--- src/rtl/hs_burst_source.sv ---
// Valid/ready burst generator: on start, emits len LFSR words beginning at SEED,
// honouring the handshake hold rule and an optional idle gap between beats.
module hs_burst_source #(
  parameter int unsigned WORD_WIDTH = 8,
  parameter int unsigned LEN_WIDTH  = 8,
  parameter logic [WORD_WIDTH-1:0] SEED = 8'hA5
) (
  input  logic                  clk,
  input  logic                  rst,
  input  logic                  start,
  input  logic [LEN_WIDTH-1:0]  len,
  input  logic [3:0]            gap,
  input  logic                  down_ready,
  output logic                  down_valid,
  output logic [WORD_WIDTH-1:0] down_data,
  output logic                  busy,
  output logic                  done,
  output logic [LEN_WIDTH-1:0]  beat_cnt
);

  typedef enum logic [1:0] {
    IDLE = 2'd0,
    SEND = 2'd1,
    GAP  = 2'd2
  } state_t;

  state_t                state, state_nxt;
  logic [LEN_WIDTH-1:0]  len_q, len_nxt;
  logic [3:0]            gap_q, gap_nxt;
  logic [3:0]            gap_cnt, gap_cnt_nxt;
  logic                  valid_nxt;
  logic [WORD_WIDTH-1:0] data_nxt;
  logic                  done_nxt;
  logic [LEN_WIDTH-1:0]  cnt_nxt;
  logic                  accept_c;
  logic                  last_c;
  logic [WORD_WIDTH-1:0] lfsr_c;

  assign accept_c = down_valid && down_ready;
  assign last_c   = (LEN_WIDTH'(beat_cnt + 1'b1) == len_q);
  // Fibonacci LFSR step, taps 7,5,4,3
  assign lfsr_c   = {down_data[WORD_WIDTH-2:0],
                     down_data[7] ^ down_data[5] ^ down_data[4] ^ down_data[3]};

  // State register
  always_ff @(posedge clk or posedge rst) begin
    if (rst) state <= IDLE;
    else     state <= state_nxt;
  end

  // Next-state logic
  always_comb begin
    state_nxt = state;
    case (state)
      IDLE: if (start && (len != '0)) state_nxt = SEND;
      SEND: begin
        if (accept_c) begin
          if (last_c)              state_nxt = IDLE;
          else if (gap_q != 4'd0)  state_nxt = GAP;
        end
      end
      GAP:  if (gap_cnt <= 4'd1) state_nxt = SEND;
      default: state_nxt = IDLE;
    endcase
  end

  // Next values for the registered outputs and burst context
  always_comb begin
    valid_nxt   = down_valid;
    data_nxt    = down_data;
    done_nxt    = 1'b0;
    cnt_nxt     = beat_cnt;
    len_nxt     = len_q;
    gap_nxt     = gap_q;
    gap_cnt_nxt = gap_cnt;
    case (state)
      IDLE: begin
        if (start) begin
          cnt_nxt = '0;
          if (len != '0) begin
            len_nxt   = len;
            gap_nxt   = gap;
            data_nxt  = SEED;
            valid_nxt = 1'b1;
          end else begin
            done_nxt  = 1'b1;
          end
        end
      end
      SEND: begin
        if (accept_c) begin
          cnt_nxt = LEN_WIDTH'(beat_cnt + 1'b1);
          if (last_c) begin
            valid_nxt = 1'b0;
            done_nxt  = 1'b1;
          end else begin
            data_nxt = lfsr_c;
            if (gap_q != 4'd0) begin
              valid_nxt   = 1'b0;
              gap_cnt_nxt = gap_q;
            end
          end
        end
      end
      GAP: begin
        if (gap_cnt <= 4'd1) valid_nxt   = 1'b1;
        else                 gap_cnt_nxt = 4'(gap_cnt - 4'd1);
      end
      default: valid_nxt = 1'b0;
    endcase
  end

  // Output and context registers
  always_ff @(posedge clk or posedge rst) begin
    if (rst) begin
      down_valid <= 1'b0;
      down_data  <= '0;
      busy       <= 1'b0;
      done       <= 1'b0;
      beat_cnt   <= '0;
      len_q      <= '0;
      gap_q      <= '0;
      gap_cnt    <= '0;
    end else begin
      down_valid <= valid_nxt;
      down_data  <= data_nxt;
      busy       <= (state_nxt != IDLE);
      done       <= done_nxt;
      beat_cnt   <= cnt_nxt;
      len_q      <= len_nxt;
      gap_q      <= gap_nxt;
      gap_cnt    <= gap_cnt_nxt;
    end
  end

endmodule

--- config.mk ---
export PLATFORM = asap7
export DESIGN_NAME = hs_burst_source
export DESIGN_NICKNAME = d
export VERILOG_FILES = /design/src/rtl/hs_burst_source.sv
export SDC_FILE = /design/constraint.sdc
export NUM_CORES = 1
export LEC_CHECK = 0
export ABC_AREA = 1
export BUFFER_PORTS_ARGS = -buffer_cell BUFx2_ASAP7_75t_R
export CAP_MARGIN = 20
export CORE_MARGIN = 1
export CORE_UTILIZATION = 45
export CORNER = BC
export DETAILED_ROUTE_END_ITERATION = 7
export PLACE_DENSITY_LB_ADDON = 0.25
export SLEW_MARGIN = 10
export SYNTH_ARGS = -nofsm -noshare
export SYNTH_HDL_FRONTEND = slang
export SYNTH_SLANG_ARGS = --single-unit
--- constraint.sdc ---
# times in ps, capacitances in fF
create_clock -name clk -period 250 [get_ports clk]
set_input_delay 50 -clock clk [delete_from_list [all_inputs] [get_ports clk]]
set_output_delay 50 -clock clk [all_outputs]
set_load 2 [all_outputs]
--- asap7_excerpts/config.mk ---
# Some lines of asap7/config.mk
# A value set with ?= is a default, which the design's own settings replace.
export DONT_USE_CELLS          = *x1p*_ASAP7* *xp*_ASAP7*
export DONT_USE_CELLS          += SDF* ICG*
export IO_PLACER_H             ?= M4
export IO_PLACER_V             ?= M5
export MIN_ROUTING_LAYER       ?= M2
export MIN_CLK_ROUTING_LAYER   ?= M4
export MAX_ROUTING_LAYER       ?= M7
--- asap7_excerpts/tech.lef ---
# Some lines of asap7/lef/asap7_tech_1x_201209.lef
LAYER M1
  TYPE ROUTING ;
  DIRECTION VERTICAL ;
  PITCH 0.036 ;
  WIDTH 0.018 ;
END M1
LAYER M2
  TYPE ROUTING ;
  DIRECTION HORIZONTAL ;
  WIDTH 0.018 ;
  PITCH 0.045 0.036 ;
END M2
LAYER M3
  TYPE ROUTING ;
  DIRECTION VERTICAL ;
  PITCH 0.036 ;
  WIDTH 0.018 ;
END M3
LAYER M4
  TYPE ROUTING ;
  DIRECTION HORIZONTAL ;
  PITCH 0.048 ;
  WIDTH 0.024 ;
END M4
LAYER M5
  TYPE ROUTING ;
  DIRECTION VERTICAL ;
  PITCH 0.048 ;
  WIDTH 0.024 ;
END M5
LAYER M6
  TYPE ROUTING ;
  DIRECTION HORIZONTAL ;
  PITCH 0.064 ;
  WIDTH 0.032 ;
END M6
LAYER M7
  TYPE ROUTING ;
  DIRECTION VERTICAL ;
  PITCH 0.064 ;
  WIDTH 0.032 ;
  TYPE ROUTING ;
  DIRECTION VERTICAL ;
END M7
# Some lines of asap7/lef/asap7sc7p5t_28_R_1x_220121a.lef
SITE asap7sc7p5t
  CLASS CORE ;
  SIZE 0.054 BY 0.270 ;
END asap7sc7p5t
--- asap7_excerpts/setRC.tcl ---
# Some lines of asap7/setRC.tcl
# kohm/um and fF/um, for estimates until the routed wires are extracted.
set_layer_rc -layer M2 -resistance 4.62311E-02 -capacitance 1.84542E-01
set_layer_rc -layer M3 -resistance 3.63251E-02 -capacitance 1.53955E-01
set_layer_rc -layer M4 -resistance 2.03083E-02 -capacitance 1.89434E-01
set_layer_rc -layer M5 -resistance 1.93005E-02 -capacitance 1.71593E-01
set_layer_rc -layer M6 -resistance 1.18619E-02 -capacitance 1.76146E-01
set_layer_rc -layer M7 -resistance 1.25311E-02 -capacitance 1.47030E-01
set_wire_rc -signal -resistance 3.23151E-02 -capacitance 1.73323E-01
set_wire_rc -clock -resistance 5.13971E-02 -capacitance 1.44549E-01
--- asap7_excerpts/cells.lib ---
/* Excerpt of the cell library that the flow read, with its values unchanged. It holds, for a
   selection of cell families, the type with the most instances after synthesis of the first run.
   Some cells of the worst setup path after layout of the first run are included. Some of that
   path's arcs have their delay table, in full. The other tables are samples, cut to their first
   index points. All files have the units and conditions of the first. Everything else is left out.
   */
/* asap7/lib/NLDM/asap7sc7p5t_INVBUF_RVT_FF_nldm_220122.lib.gz */
library (asap7sc7p5t_INVBUF_RVT_FF_nldm_211120) {
  delay_model : table_lookup;
  capacitive_load_unit (1,ff);
  leakage_power_unit : "1pW";
  time_unit : "1ps";
  voltage_unit : "1V";
  nom_temperature : 0;
  nom_voltage : 0.77;
  operating_conditions (PVT_0P77V_0C) {
    process : 1;
    temperature : 0;
    voltage : 0.77;
  }
  cell (INVx1_ASAP7_75t_R) {
    area : 0.04374;
    leakage_power () {
      value : 32.6162;
    }
    pin (Y) {
      direction : output;
      function : "!A";
      max_capacitance : 46.08;
    }
    pin (A) {
      direction : input;
      capacitance : 0.683716;
    }
  }
}
/* asap7/lib/NLDM/asap7sc7p5t_SIMPLE_RVT_FF_nldm_211120.lib.gz */
library (asap7sc7p5t_SIMPLE_RVT_FF_nldm_250407) {
  lu_table_template (delay_template_7x7) {
    variable_1 : input_net_transition;
    variable_2 : total_output_net_capacitance;
  }
  power_lut_template (power_template_7x7) {
    variable_1 : input_transition_time;
    variable_2 : total_output_net_capacitance;
  }
  cell (NAND2x1_ASAP7_75t_R) {
    area : 0.08748;
    cell_leakage_power : 73.0228;
    leakage_power () {
      value : 73.0228;
    }
    pin (Y) {
      direction : output;
      function : "(!A) + (!B)";
      max_capacitance : 46.08;
      timing () {
        related_pin : "B";
        timing_sense : negative_unate;
        timing_type : combinational;
        cell_fall (delay_template_7x7) {
          index_1 ("5, 10, 20, 40, 80, 160, 320");
          index_2 ("0.72, 1.44, 2.88, 5.76, 11.52, 23.04, 46.08");
          values ( \
            "5.07962, 6.60964, 9.56679, 15.401, 26.994, 50.1675, 96.4414", \
            "6.2146, 8.04685, 11.0664, 16.9149, 28.5445, 51.6913, 98.0291", \
            "7.52647, 9.95867, 13.8238, 19.9753, 31.6101, 54.7895, 101.113", \
            "9.01385, 12.2779, 17.3905, 25.3686, 37.7962, 60.9974, 107.375", \
            "10.4924, 14.7092, 21.5665, 32.2384, 48.427, 73.4517, 119.847", \
            "11.2839, 16.9624, 26.0131, 40.2937, 61.8858, 94.5008, 144.766", \
            "10.0819, 17.6799, 29.8127, 48.5209, 77.6413, 121.129, 186.739" \
          );
        }
      }
      internal_power () {
        related_pin : "B";
        rise_power (power_template_7x7) {
          index_1 ("5, 10, 20");
          index_2 ("0.72, 1.44, 2.88");
          values ( \
            "0.258992, 0.283162, 0.305277", \
            "0.236216, 0.257186, 0.281577", \
            "0.228164, 0.240709, 0.257539" \
          );
        }
      }
    }
    pin (A) {
      direction : input;
      capacitance : 1.07898;
    }
    pin (B) {
      direction : input;
      capacitance : 1.08055;
    }
  }
  cell (NOR2x1_ASAP7_75t_R) {
    area : 0.08748;
    cell_leakage_power : 45.8729;
    leakage_power () {
      value : 45.8729;
    }
    pin (Y) {
      direction : output;
      function : "(!A * !B)";
      max_capacitance : 46.08;
    }
    pin (A) {
      direction : input;
      capacitance : 1.08944;
    }
    pin (B) {
      direction : input;
      capacitance : 1.10419;
    }
  }
  cell (NOR2x2_ASAP7_75t_R) {
    area : 0.1458;
    pin (Y) {
      direction : output;
      function : "(!A * !B)";
      max_capacitance : 92.16;
      timing () {
        related_pin : "A";
        timing_sense : negative_unate;
        timing_type : combinational;
        cell_fall (delay_template_7x7) {
          index_1 ("5, 10, 20, 40, 80, 160, 320");
          index_2 ("1.44, 2.88, 5.76, 11.52, 23.04, 46.08, 92.16");
          values ( \
            "6.93264, 8.73211, 12.1946, 18.9811, 32.4361, 59.2911, 112.931", \
            "8.44666, 10.2645, 13.7471, 20.5541, 34.041, 60.8854, 114.546", \
            "10.7156, 13.02, 16.8879, 23.7455, 37.2477, 64.1424, 117.774", \
            "13.7775, 16.8085, 21.8272, 29.9906, 43.7167, 70.5953, 124.258", \
            "17.9366, 21.8517, 28.4557, 39.1611, 55.9979, 83.5882, 137.283", \
            "23.6692, 28.6913, 37.2894, 51.4539, 73.5418, 107.884, 163.325", \
            "31.7071, 38.2692, 49.5177, 67.7089, 96.9505, 142.348, 211.687" \
          );
        }
      }
    }
    pin (A) {
      direction : input;
      capacitance : 2.10831;
    }
    pin (B) {
      direction : input;
      capacitance : 2.22658;
    }
  }
}
/* asap7/lib/NLDM/asap7sc7p5t_SEQ_RVT_FF_nldm_220123.lib */
library (asap7sc7p5t_SEQ_RVT_FF_nldm_220123) {
  lu_table_template (delay_template_7x7) {
    variable_1 : input_net_transition;
    variable_2 : total_output_net_capacitance;
  }
  power_lut_template (passive_power_template_7x1) {
    variable_1 : input_transition_time;
  }
  cell (DFFASRHQNx1_ASAP7_75t_R) {
    area : 0.37908;
    leakage_power () {
      value : 190.671;
    }
    pin (QN) {
      direction : output;
      function : "IQN";
      max_capacitance : 46.08;
      timing () {
        related_pin : "CLK";
        timing_sense : non_unate;
        timing_type : rising_edge;
        cell_fall (delay_template_7x7) {
          index_1 ("5, 10, 20, 40, 80, 160, 320");
          index_2 ("0.72, 1.44, 2.88, 5.76, 11.52, 23.04, 46.08");
          values ( \
            "36.5224, 40.4407, 46.7566, 56.3899, 71.9257, 99.6584, 153.253", \
            "38.0546, 41.9779, 48.2945, 57.9249, 73.4601, 101.169, 154.744", \
            "40.8568, 44.7739, 51.0991, 60.73, 76.2625, 103.966, 157.508", \
            "45.0069, 48.9207, 55.2367, 64.8754, 80.4174, 108.155, 161.747", \
            "50.5199, 54.4289, 60.7485, 70.3828, 85.9414, 113.695, 167.257", \
            "57.7569, 61.6462, 67.9493, 77.5765, 93.1119, 120.851, 174.49", \
            "66.8251, 70.6945, 76.9778, 86.5942, 102.135, 129.85, 183.41" \
          );
        }
      }
    }
    pin (CLK) {
      direction : input;
      capacitance : 0.503152;
      internal_power () {
        when : "(!D * !RESETN * !SETN * !QN)";
        rise_power (passive_power_template_7x1) {
          index_1 ("5, 10, 20");
          values ( \
            "0.3345, 0.32966, 0.324972" \
          );
        }
      }
    }
    pin (D) {
      direction : input;
      capacitance : 0.623429;
    }
    pin (RESETN) {
      direction : input;
      capacitance : 0.802909;
    }
    pin (SETN) {
      direction : input;
      capacitance : 1.16446;
    }
    ff (IQN,IQNN) {
      clear : "!SETN";
      clocked_on : "CLK";
      next_state : "!D";
      preset : "!RESETN";
    }
  }
}
* After elaboration in Yosys (flattened, before gate mapping)
Cells that the tools add are included. W data, S select, Z words.
Storage, ports and cells: flip-flop bits (word level) 37, bits of input ports 16, output and inout bits 19, word-level logic and storage cells 70
Cells by class: add/sub/neg operators 2, order comparisons 1, equality and inequality tests 11, multiplexer cells 31, bitwise logic cells 3, reductions and logical operators 13
Operators with widths (number):
- $mux W8 | 6
- $pmux W8 S2 | 2
- $mux W4 | 4
- $reduce_and A5 Y1 | 3
- $ne A2 B2 Y1 const B | 7
- $mux W1 | 10
- $mux W2 | 5
- $add A8 B1 Y8 const B | 1
- $eq A8 B8 Y1 | 1
- $pmux W4 S2 | 1
- $reduce_bool A8 Y1 | 1
- $pmux W2 S3 | 1
- $reduce_and A3 Y1 | 2
- $reduce_bool A2 Y1 | 3
- $le A4 B1 Y1 const B | 1
- $reduce_bool A4 Y1 | 1
- $sub A4 B1 Y4 const B | 1
- $ne A3 B3 Y1 const B | 1
- $pmux W1 S3 | 1
- $xor A1 B1 Y1 | 3
- $eq A2 B1 Y1 const B | 1
- $eq A2 B2 Y1 const B | 1
- $logic_and A1 B1 Y1 | 2
- $logic_not A2 Y1 | 1
- $pmux W1 S2 | 1

* Logic depth before layout (Yosys ltp)
Gate-level depths: netlist of the first run.
word-level depth 6, depth in mapped cells 13, gate-level depth less buffers 12

* Worst setup path before layout of the first run
Ideal clock, no wire load.
path kind reg-to-reg, from register beat_cnt[2], to register down_data[0], library setup time 15.1 ps, arrival time 232.4 ps, data required time 234.9 ps, slack 2.5 ps, stages on the path, launching flop included 11, buffers on the path 0, clock period less this slack 247.5 ps, cell sequence DFFASRHQNx1 > NOR2x1 > NAND3x2 > XOR2x1 > XOR2x2 > NOR2x2 > INVx2 > NOR2x2 > AOI21x1 > NAND2x1 > NAND2x1
Between the ends: longest elaborated chain between the ends 4
RTL lines:
- start, declared | RTL line 18 | output logic [LEN_WIDTH-1:0] beat_cnt
- start signal, assigned | RTL line 129 | beat_cnt <= cnt_nxt;
- $add A8 B1 Y8 | RTL line 40 | assign last_c = (LEN_WIDTH'(beat_cnt + 1'b1) == len_q);
- $eq A8 B8 Y1 | RTL line 40
- $ne A2 B2 Y1 (no source line)
- $reduce_and A5 Y1 (no source line)
- end signal, assigned | RTL line 126 | down_data <= data_nxt;
- end, declared | RTL line 15 | output logic [WORD_WIDTH-1:0] down_data,
No other way between the ends. A chain may end at the register's enable or synchronous reset.

* Worst setup path in the final report of the first run
from register beat_cnt[0], to register down_data[4]
Same word-level chain as after synthesis.

* Use of the excerpt's cells after synthesis of the first run
Cells by type:
- INVx1 | number 51, total area 2.231 um^2
- NAND2x1 | number 44, total area 3.849 um^2
- DFFASRHQNx1 | number 37, total area 14.026 um^2
- NOR2x1 | number 21, total area 1.837 um^2
- NOR2x2 | number 7, total area 1.021 um^2
- types not in the excerpt (22) | number 109, total area 12.583 um^2
- all cells | number 269, total area 35.546 um^2

* Slew, load and delay along the final worst setup path of the first run
Loads are pin plus wire capacitance. Wire resistance can move a delay away from a plain table lookup.
Start of the path: path kind reg-to-reg, launch clock arrival 38.9 ps
Arcs:
- DFFASRHQNx1 | timing arc CLK -> QN, transitions rise -> fall, input wire delay 0.0 ps, input transition 26.5 ps, load 1.34 fF, arc delay 45.6 ps, output arrival 84.5 ps
- BUFx6f | timing arc A -> Y, transitions fall -> fall, input wire delay 0.0 ps, input transition 18.3 ps, load 7.21 fF, arc delay 18.0 ps, output arrival 102.6 ps
- NOR2x2 | timing arc B -> Y, transitions fall -> rise, input wire delay 0.6 ps, input transition 10.3 ps, load 7.86 fF, arc delay 15.7 ps, output arrival 118.9 ps
- NAND2x2 | timing arc A -> Y, transitions rise -> fall, input wire delay 0.8 ps, input transition 29.8 ps, load 4.59 fF, arc delay 12.4 ps, output arrival 132.0 ps
- NOR2x2 | timing arc B -> Y, transitions fall -> rise, input wire delay 0.7 ps, input transition 16.9 ps, load 3.30 fF, arc delay 11.8 ps, output arrival 144.5 ps
- XOR2x1 | timing arc A -> Y, transitions rise -> rise, input wire delay 0.4 ps, input transition 15.8 ps, load 2.95 fF, arc delay 21.7 ps, output arrival 166.7 ps
- XOR2x1 | timing arc B -> Y, transitions rise -> rise, input wire delay 0.4 ps, input transition 25.6 ps, load 2.11 fF, arc delay 21.2 ps, output arrival 188.3 ps
- NOR2x2 | timing arc A -> Y, transitions rise -> fall, input wire delay 0.2 ps, input transition 21.5 ps, load 4.25 fF, arc delay 15.1 ps, output arrival 203.5 ps
- INVx2 | timing arc A -> Y, transitions fall -> rise, input wire delay 0.2 ps, input transition 17.8 ps, load 2.12 fF, arc delay 9.1 ps, output arrival 212.8 ps
- NOR2x2 | timing arc A -> Y, transitions rise -> fall, input wire delay 0.2 ps, input transition 11.2 ps, load 4.15 fF, arc delay 12.0 ps, output arrival 225.0 ps
- AOI21x1 | timing arc A2 -> Y, transitions fall -> rise, input wire delay 0.3 ps, input transition 15.8 ps, load 1.38 fF, arc delay 11.7 ps, output arrival 237.0 ps
- BUFx6f | timing arc A -> Y, transitions rise -> rise, input wire delay 0.1 ps, input transition 16.7 ps, load 9.85 fF, arc delay 17.8 ps, output arrival 254.9 ps
- NAND2x1 | timing arc B -> Y, transitions rise -> fall, input wire delay 0.9 ps, input transition 14.4 ps, load 1.25 fF, arc delay 8.3 ps, output arrival 264.1 ps
- NAND2x1 | timing arc B -> Y, transitions fall -> rise, input wire delay 0.1 ps, input transition 10.4 ps, load 0.77 fF, arc delay 8.0 ps, output arrival 272.3 ps
End of the path: arrival time 272.4 ps, data required time 276.6 ps, slack 4.2 ps

==> flow_metrics.py, run 1 <==
metrics = {
    "pwr": {
        "pwr-share-comb": 0.581,
        "p_total_mw": 1.34,
        "seqPwrFrac": 0.296,
        "p_sw_mw": 0.585,
        "power_density_mw_per_mm2": 30900,
        "leakagePower_nw": 22.6,
        "clkPwrFrac": 0.123,
        "swShare": 0.436,
        "peakVddDrop_uv": 7090,
        "p_int_mw": 0.755,
    },
    "clock_tree": {
        "hold_buffers": 0,
        "insertion_delay_ps": 39,
        "clockRootBuffer": "BUFx2",
        "cts-buffers-inserted": 5,
        "clock_path_buffers": 2,
        "h-tree-depth": 2,
        "cts_tree": "done",
        "clkTransAtPathRegs_ps": 27,
        "clock-sinks": 37,
    },
    "setup_path": {
        "cp.required_ps": 277,
        "arrival_ps": 272,
        "critPathKind": "register to register",
        "critPathCaptureType": "register",
        "rrSetupSlack_ps": 4,
        "startpoint_type": "register",
        "critPathMaxFanout": 8,
    },
    "yosys": {
        "synth.distinct_cells": 27,
        "yosys.area_share.simple": 0.291,
        "synth_xor_area_frac": 0.0603,
        "yosys_warnings": 1,
        "synth_compound_area_frac": 0.163,
        "synth_comb_area_leader": "simple AND/OR/NAND/NOR gates",
        "synth_top_area_cell": "DFFASRHQNx1",
        "netlist_area_sq_um": 35.5,
        "postSynthCellCount": 269,
        "ys_ff_latch": 37,
        "syn_avg_cell_area_sq_um": 0.132,
        "synthAdderAreaFrac": 0,
        "seq_area_frac_synth": 0.395,
        "synth_area_leaders": "DFFASRHQNx1, NAND2x1, INVx1",
        "yosysTopAreaCellShare": 0.395,
    },
    "timing": {
        "skew_ps": 2.98,
        "finalHoldViolCount": 0,
        "period_share": 0.983,
        "worst_hold_slack_ps": 22.2,
        "drv_slew": 0,
        "tns_ps": 0,
        "fmax_ghz": 4.07,
        "setup_violations": 0,
        "rsz0062_at_grt": "true",
        "relSlewSlack": 0.736,
        "worstMarginPinSlew_ps": 84.4,
        "fin_crit_ps": 246,
        "fin_ws_ps": 4.25,
    },
    "worst_hold_path": {
        "hp-class": "input port to register",
    },
    "finish": {
        "final_common_cell": "INVx1",
        "layout_common_cells": "INVx1, NAND2x1, BUFx2, DFFASRHQNx1, TIEHIx1",
        "insertedDiodeCount": 0,
        "ff_latch_area_sq_um": 14.0,
        "num-nets-final": 371,
        "multi_input_area_sq_um": 18.5,
        "fill_cells": 452,
        "syn2layout_area_growth_pct": 22.2,
        "drive_gt1_frac": 0.272,
        "stdcell_count": 420,
    },
    "route": {
        "routed_via_density": 5.56,
        "routed_wl_um": 594,
        "vias": 2336,
        "wl_per_cell_um": 1.41,
        "drc": 0,
        "detail-route-antenna-nets": 0,
        "drt_iter0_drc": 37,
        "dr.pass1.iters": 3,
    },
    "die": {
        "dieHeight_um": 10.9,
        "initial_core_util": 0.465,
        "die_w_um": 10.9,
        "die_area_sq_um": 119,
        "io-pin-count": 35,
        "core_sq_um": 76.5,
        "rows": 32,
    },
    "placed_design": {
        "dp_worst_setup_slack_ps": -3.18,
        "io_buffers": 34,
        "gp_congestion": 0.546,
        "dpl.hpwl_um": 473,
        "dp.cells": 406,
    },
    "run": {
        "cap_violations": 0,
    },
    "global_route": {
        "grt_first_pass_wirelength_mm": 1.01,
        "grt_max_degree": 38,
        "grt_pass1_vias": 2277,
        "grt_usage": 0.0645,
        "grt_overflow": 0,
    },
    "status": {
        "status": "complete, no violations",
    },
}
synthesized netlist by cell type, drive strengths merged:
cell type	instances
XNOR2	2
AND3	11
OA21	9
NAND2	45
NAND3	7
AND4	2
DFFASRHQN	37
OAI22	2
NOR3	4
TIEHI	1
NOR2	28
AO22	2
AOI21	3
AO32	3
BUF	6
OAI21	19
AND2	5
AO21	16
XOR2	11
INV	56
cells by family (layout without fill, tap and decap cells):
kind of cell    count (synthesis)  after routing
compound gates                 54             54
xor+xnor                       13             13
buf+inv                        62            113
flops                          37             37
other cells                     1             37
simple gates                  102            102
worst max-delay path, stage by stage, from the launching register on:
cell and delay (ps):
DFFASRHQNx1 46, BUFx6f 18, NOR2x2 16, NAND2x2 12, NOR2x2 12, XOR2x1 22, XOR2x1 21, NOR2x2 15
INVx2 9, NOR2x2 12, AOI21x1 12, BUFx6f 18, NAND2x1 8, NAND2x1 8
timing repair:
item	in CTS	in global routing
setup buffers	1	5
resized for setup	2	1
pin swaps	0	7
setup endpoints to repair	8	13
metal layers:
layer	global-route usage	vias up	wire (um)
M4	0.0221	23	36
M5	0.0191	0	17
M1	-	962	-
M7	0	-	0
M6	0	0	0
M2	0.146	1271	254
M3	0.127	80	286
power by group through the flow:
stage               Combinational [mW]  Sequential [mW]  Clock, mW
detailed placement               0.752            0.405          0
CTS                              0.766            0.399      0.165
global placement                 0.746            0.404          0
floorplan                        0.661            0.395          0
global route                     0.818            0.404      0.172
finish                           0.778            0.397      0.165
through the flow:
| step | utilization | instance area, sq um |
|---|---|---|
| 2_1_floorplan | - | 37.1 |
| 3_3_place_gp | 0.545 | 41.7 |
| 3_5_place_dp | 0.545 | 41.7 |
| 4_1_cts | 0.560 | 42.9 |
| 5_1_grt | 0.568 | 43.4 |
| 6_report | 0.568 | 43.4 |
registers in the layout, summed over array words and instances (netlist names):
name / count
state: 2
down_valid: 1
gap_cnt: 4
busy: 1
done: 1
down_data: 8
len_q: 8
gap_q: 4
beat_cnt: 8
path summary, 6_finish.rpt:
check,from,endpoint,cells after the start
worst max-delay path,beat_cnt[0]$_DFFE_PP0P_,down_data[4]$_DFFE_PP0P_,13
worst min-delay path,gap[0],gap_q[0]$_DFFE_PP0P_,2
worst max register to register,beat_cnt[0]$_DFFE_PP0P_,down_data[4]$_DFFE_PP0P_,13
worst min register to register,down_valid$_DFFE_PP0P_,down_valid$_DFFE_PP0P_,1
max in group asynchronous,rst,gap_cnt[0]$_DFFE_PP0P_,3
min in group asynchronous,rst,down_data[0]$_DFFE_PP0P_,3
area by class of cell:
type                    count  area share
clock buffers               7      0.0191
clock inverters             1     0.00201
inverters                  56      0.0581
multi-input cells         169       0.425
flip-flops and latches     37       0.323
well taps                  64      0.0430
tie cells                  37      0.0373
repair buffers             49      0.0926
Note: power is estimated with default switching activity, not from simulation.
==> run 2: changes to the inputs <==
- clock period: 250 -> 270 ps (I/O delays scaled with it)
==> run 2 against run 1 <==
  * Cell count shrank 1.7%
  * Critical endpoint is now down_data[3]$_DFFE_PP0P_
  * Non-clock buffer count fell by 7
  * Register-to-register slack gained 8 ps
  * Via count is 0.98% lower
==> flow_metrics.py, run 2 (synthesis results as in run 1) <==
metrics = {
    "clock_tree": {
        "clock_path_buffers": 2,
        "clockRootBuffer": "BUFx2",
        "h-tree-depth": 2,
        "hold_buffers": 0,
        "cts-buffers-inserted": 5,
        "cts_tree": "done",
        "post_cts.repair.setup_buffers": 0,
        "clock-sinks": 37,
        "clkTransAtPathRegs_ps": 28,
        "insertion_delay_ps": 40,
        "cts_resized": 0,
    },
    "finish": {
        "reg.largest.list": "beat_cnt: 8 flops, down_data: 8 flops, len_q: 8 flops",
        "multi_input_area_sq_um": 18.3,
        "final_common_cell": "INVx1",
        "drive_gt1_frac": 0.249,
        "fill_cells": 437,
        "ff_latch_area_sq_um": 14.0,
        "layout_common_cells": "INVx1, NAND2x1, BUFx2, DFFASRHQNx1, TIEHIx1",
        "insertedDiodeCount": 0,
        "num-nets-final": 364,
        "syn2layout_area_growth_pct": 18.7,
    },
    "die": {
        "die_area_sq_um": 119,
        "initial_core_util": 0.465,
        "io-pin-count": 35,
        "rows": 32,
        "core_sq_um": 76.5,
        "dieHeight_um": 10.9,
        "die_w_um": 10.9,
    },
    "pwr": {
        "peakVddDrop_uv": 5990,
        "pwr-share-comb": 0.584,
        "power_density_mw_per_mm2": 27900,
        "swShare": 0.452,
        "clkPwrFrac": 0.103,
        "leakagePower_nw": 21.0,
        "seqPwrFrac": 0.313,
        "p_sw_mw": 0.532,
        "p_int_mw": 0.644,
    },
    "placed_design": {
        "dp_worst_setup_slack_ps": 17.2,
        "io_buffers": 34,
        "gp_congestion": 0.533,
        "dpl.hpwl_um": 467,
    },
    "route": {
        "dr.pass1.iters": 3,
        "routed_wl_um": 582,
        "drc": 0,
        "vias": 2313,
        "drt_iter0_drc": 46,
        "detail-route-antenna-nets": 0,
        "routed_via_density": 5.60,
        "wl_per_cell_um": 1.41,
    },
    "timing": {
        "setup_violations": 0,
        "fmax_ghz": 3.88,
        "fin_crit_ps": 258,
        "finalHoldViolCount": 0,
        "worstMarginPinSlew_ps": 81.7,
        "drv_slew": 0,
        "skew_ps": 3.84,
        "rsz0062_at_grt": "false",
        "relSlewSlack": 0.745,
        "tns_ps": 0,
        "fin_ws_ps": 12.2,
        "period_share": 0.955,
    },
    "worst_hold_path": {
        "hold_path_depth": 2,
        "hold_end": "gap_q[0]$_DFFE_PP0P_",
        "hp-class": "input port to register",
        "min-delay-start": "gap[0]",
    },
    "setup_path": {
        "crit_family": "simple AND/OR/NAND/NOR gates",
        "critPathKind": "register to register",
        "critPathCaptureType": "register",
        "startpoint_type": "register",
        "worstPathBufferInverterCount": 1,
        "cpMaxStageDelayCell": "DFFASRHQNx1",
        "rrSetupSlack_ps": 12,
        "critPathMaxFanout": 8,
        "r2r-end": "down_data[3]$_DFFE_PP0P_",
        "arrival_ps": 284,
        "cp.required_ps": 296,
        "critPathMaxStageDelay_ps": 53,
        "r2r_cells": 12,
        "cp_common_cell": "NAND2x1",
        "r2r-start": "beat_cnt[0]$_DFFE_PP0P_",
        "crit_chain": "BUFx3 > XOR2x2 > NOR2x1 > OAI21x1 > NOR2x1 > NAND2x1 > NOR2x1 > NAND2x1 > NOR2x2 > AOI21x1 > NAND2x1 > NAND2x1",
    },
    "global_route": {
        "grt_usage": 0.0634,
        "grt_first_pass_wirelength_um": 976,
        "grt_overflow": 0,
        "grt_max_degree": 38,
        "grt_pass1_vias": 2195,
    },
    "status": {
        "status": "complete, no violations",
    },
    "run": {
        "cap_violations": 0,
    },
}
==> run 2: changes by cell type in the layout (fill, tap and decap cells not counted), sizes merged <==
cell  before  now
INV       57   58
BUF       56   48
==> run 2: worst max path at each step <==
| stage | from | end | cells past startpoint |
|---|---|---|---|
| final | beat_cnt[0]$_DFFE_PP0P_ | down_data[3]$_DFFE_PP0P_ | 12 |
| after global routing | beat_cnt[0]$_DFFE_PP0P_ | down_data[5]$_DFFE_PP0P_ | 12 |
| after detailed placement | beat_cnt[0]$_DFFE_PP0P_ | down_data[0]$_DFFE_PP0P_ | 12 |
| after CTS | beat_cnt[0]$_DFFE_PP0P_ | down_data[1]$_DFFE_PP0P_ | 12 |
| after floorplan | beat_cnt[2]$_DFFE_PP0P_ | down_data[0]$_DFFE_PP0P_ | 10 |
| after global placement | beat_cnt[0]$_DFFE_PP0P_ | down_data[7]$_DFFE_PP0P_ | 12 |
==> run 2: final cells by class <==
cell class	count	share of cell area
inverter	56	0.0598
multi-input combinational	169	0.433
tie	37	0.0384
clock buffer	6	0.0128
tap	64	0.0442
clock inverter	2	0.00380
sequential	37	0.332
timing repair buffer	42	0.0753
==> run 2: worst reg2reg max path: cells and delay by family (launching register included) <==
| kind | cells | stage delay, ps |
|---|---|---|
| simple gates | 8 | 95 |
| flops | 1 | 53 |
| compound gates | 2 | 45 |
| xor+xnor | 1 | 28 |
| buf+inv | 1 | 24 |
==> run 2: power by group through the flow <==
stage	combinational, mW	sequential (mW)	clock [mW]
floorplan	0.612	0.366	0
global placement	0.683	0.375	0
detailed placement	0.690	0.376	0
CTS	0.691	0.369	0.122
global route	0.722	0.374	0.128
finish	0.687	0.368	0.121
==> run 2: metrics by stage <==
| stage | hold WS (ps) | utilization | instance area (sq um) | total power, mW | std cells |
|---|---|---|---|---|---|
| finish | 25.5 | 0.551 | 42.2 | 1.18 | 413 |
| global route | 22.7 | 0.551 | 42.2 | 1.22 | 413 |
| CTS | 24.9 | 0.551 | 42.2 | 1.18 | 413 |
| detailed placement | 38.4 | 0.542 | 41.5 | 1.07 | 405 |
| global placement | 38.4 | 0.542 | 41.5 | 1.06 | 405 |
| floorplan | 36.9 | - | 37.1 | 0.978 | 305 |
==> run 2: routing by layer <==
| metal | vias to the layer above | global-route usage | wire, um |
|---|---|---|---|
| M5 | 0 | 0.0205 | 18 |
| M4 | 23 | 0.0214 | 41 |
| M6 | 0 | 0 | 0 |
| M7 | - | 0 | 0 |
| M1 | 947 | - | - |
| M3 | 91 | 0.120 | 285 |
| M2 | 1252 | 0.149 | 237 |
==> run 3: changes to the inputs <==
- clock period: 270 -> 210 ps (I/O delays scaled with it)
==> run 3 against run 2 <==
  * The run now ends with setup timing unresolved
  * Sequential cell count unchanged
  * Register-to-register slack worse by 50 ps
  * Sequential power up 29%
  * Global-route usage up 0.17 points
  * Worst hold slack worse by 12 ps
  * Design area up 6.7%
  * Fmax up 4.2%
  * Sequential share of layout area down 2.1 points
  * Combinational power up 42%
  * Critical endpoint is now down_data[1]$_DFFE_PP0P_
==> flow_metrics.py, run 3 (synthesis results as in run 1) <==
metrics = {
    "timing": {
        "fin_ws_ps": -37.5,
        "fin_crit_ps": 248,
        "drv_slew": 0,
        "fmax_ghz": 4.04,
        "tns_ps": -541,
        "setup_violations": 17,
        "relSlewSlack": 0.719,
        "skew_ps": 4.20,
        "finalHoldViolCount": 0,
        "period_share": 1.18,
        "worst_hold_slack_ps": 13.4,
        "rsz0062_at_grt": "true",
        "worstMarginPinSlew_ps": 90.0,
    },
    "setup_path": {
        "arrival_ps": 273,
        "critPathMaxStageDelay_ps": 46,
        "worstPathBufferInverterCount": 3,
        "crit_chain": "BUFx6f > BUFx3 > NOR3x1 > XOR2x2 > XOR2x2 > NOR2x1 > NAND2x1 > NOR2x2 > AOI21x1 > BUFx6f > NAND2x1 > NAND2x1",
        "cp.required_ps": 236,
        "startpoint_type": "register",
        "critPathMaxFanout": 8,
        "critPathCaptureType": "register",
        "cpMaxStageDelayCell": "DFFASRHQNx1",
        "crit_family": "simple AND/OR/NAND/NOR gates",
        "critPathKind": "register to register",
        "cp_common_cell": "NAND2x1",
    },
    "status": {
        "status": "finished, violations left",
        "violations": "setup timing",
    },
    "clock_tree": {
        "clock_path_buffers": 2,
        "h-tree-depth": 2,
        "cts-buffers-inserted": 5,
        "cts_tree": "done",
        "insertion_delay_ps": 40,
        "clkTransAtPathRegs_ps": 29,
        "hold_buffers": 0,
        "clock-sinks": 37,
        "clockRootBuffer": "BUFx2",
    },
    "finish": {
        "layout_common_cells": "INVx1, NAND2x1, BUFx2, DFFASRHQNx1, TIEHIx1",
        "reg.largest.list": "beat_cnt: 8 flops, down_data: 8 flops, len_q: 8 flops",
        "final_common_cell": "INVx1",
        "fill_cells": 443,
        "ff_latch_area_sq_um": 14.0,
        "syn2layout_area_growth_pct": 26.7,
        "num-nets-final": 388,
        "fin_util": 0.588,
        "drive_gt1_frac": 0.314,
        "insertedDiodeCount": 0,
        "multi_input_area_sq_um": 18.6,
    },
    "route": {
        "drc": 0,
        "wl_m3_um": 292,
        "routed_wl_um": 599,
        "drt_iter0_drc": 26,
        "wl_per_cell_um": 1.37,
        "wl_m4_um": 38,
        "vias": 2435,
        "routed_via_density": 5.57,
        "detail-route-antenna-nets": 0,
        "dr.pass1.iters": 3,
        "wl_m2_um": 251,
    },
    "placed_design": {
        "dp_worst_setup_slack_ps": -30.3,
        "dpl.hpwl_um": 484,
        "gp_congestion": 0.541,
        "io_buffers": 34,
    },
    "global_route": {
        "grt_overflow": 0,
        "grt_usage": 0.0651,
        "m2_usage": 0.155,
        "grt_first_pass_wirelength_mm": 1.04,
        "use_m3": 0.127,
        "grt_pass1_vias": 2351,
        "grt_util_m4": 0.0184,
        "grt_max_degree": 38,
        "busiest_layer": "M2",
    },
    "die": {
        "die_area_sq_um": 119,
        "rows": 32,
        "io-pin-count": 35,
        "die_w_um": 10.9,
        "dieHeight_um": 10.9,
        "initial_core_util": 0.465,
        "core_sq_um": 76.5,
    },
    "pwr": {
        "pwr-share-comb": 0.608,
        "peakVddDrop_uv": 7890,
        "leakagePower_nw": 24.6,
        "p_sw_mw": 0.710,
        "p_total_mw": 1.60,
        "power_density_mw_per_mm2": 35600,
        "swShare": 0.443,
        "seqPwrFrac": 0.296,
        "p_int_mw": 0.893,
        "clkPwrFrac": 0.096,
    },
    "worst_hold_path": {
        "hp-class": "input port to register",
    },
    "run": {
        "cap_violations": 0,
    },
}
## run 3: timing repair
action / 4_1_cts / 5_1_grt
pin swaps: 15 / 8
resized for setup: 3 / 1
setup endpoints to repair: 17 / 17
setup buffers: 2 / 2
gates cloned: 0 / 0
## run 3: power by group through the flow
stage | registers [mW] | clock network [mW] | logic, mW
floorplan | 0.471 | 0 | 0.792
global placement | 0.482 | 0 | 0.940
detailed placement | 0.483 | 0 | 0.949
CTS | 0.475 | 0.157 | 0.966
global route | 0.482 | 0.164 | 1.02
finish | 0.474 | 0.154 | 0.975
## run 3: worst paths after layout
check,start,end,slack [ps],cells past startpoint
worst max-delay path,beat_cnt[0]$_DFFE_PP0P_,down_data[1]$_DFFE_PP0P_,-38,12
worst min-delay path,gap[3],gap_q[3]$_DFFE_PP0P_,13,2
worst max register to register,beat_cnt[0]$_DFFE_PP0P_,down_data[1]$_DFFE_PP0P_,-38,12
worst min register to register,down_valid$_DFFE_PP0P_,down_valid$_DFFE_PP0P_,39,1
max in group asynchronous,rst,gap_cnt[0]$_DFFE_PP0P_,158,3
min in group asynchronous,rst,beat_cnt[7]$_DFFE_PP0P_,25,3
## run 3: area by class of cell
type	count	area share
tie cells	37	0.0359
repair buffers	66	0.125
clock inverters	2	0.00356
well taps	64	0.0415
clock buffers	6	0.0120
multi-input cells	169	0.414
inverters	56	0.0563
flip-flops and latches	37	0.312
## run 3: metal layers
layer	share of wire	vias to the layer above
M7	0	-
M6	0	0
M5	0.028	0
M4	0.063	21
M3	0.49	87
M2	0.42	1334
M1	-	993
## run 3: stage by stage
step | std cells | instance area, sq um
floorplan | 305 | 37.2
global placement | 425 | 43.6
detailed placement | 425 | 43.6
CTS | 435 | 44.7
global route | 437 | 45.0
finish | 437 | 45.0
## run 3: worst register-to-register path, stage delays in order (launching register included)
cell         delay [ps]
DFFASRHQNx1          46
BUFx6f               18
BUFx3                15
NOR3x1               14
XOR2x2               29
XOR2x2               29
NOR2x1               12
NAND2x1              13
NOR2x2               13
AOI21x1              11
BUFx6f               17
NAND2x1               9
NAND2x1               8
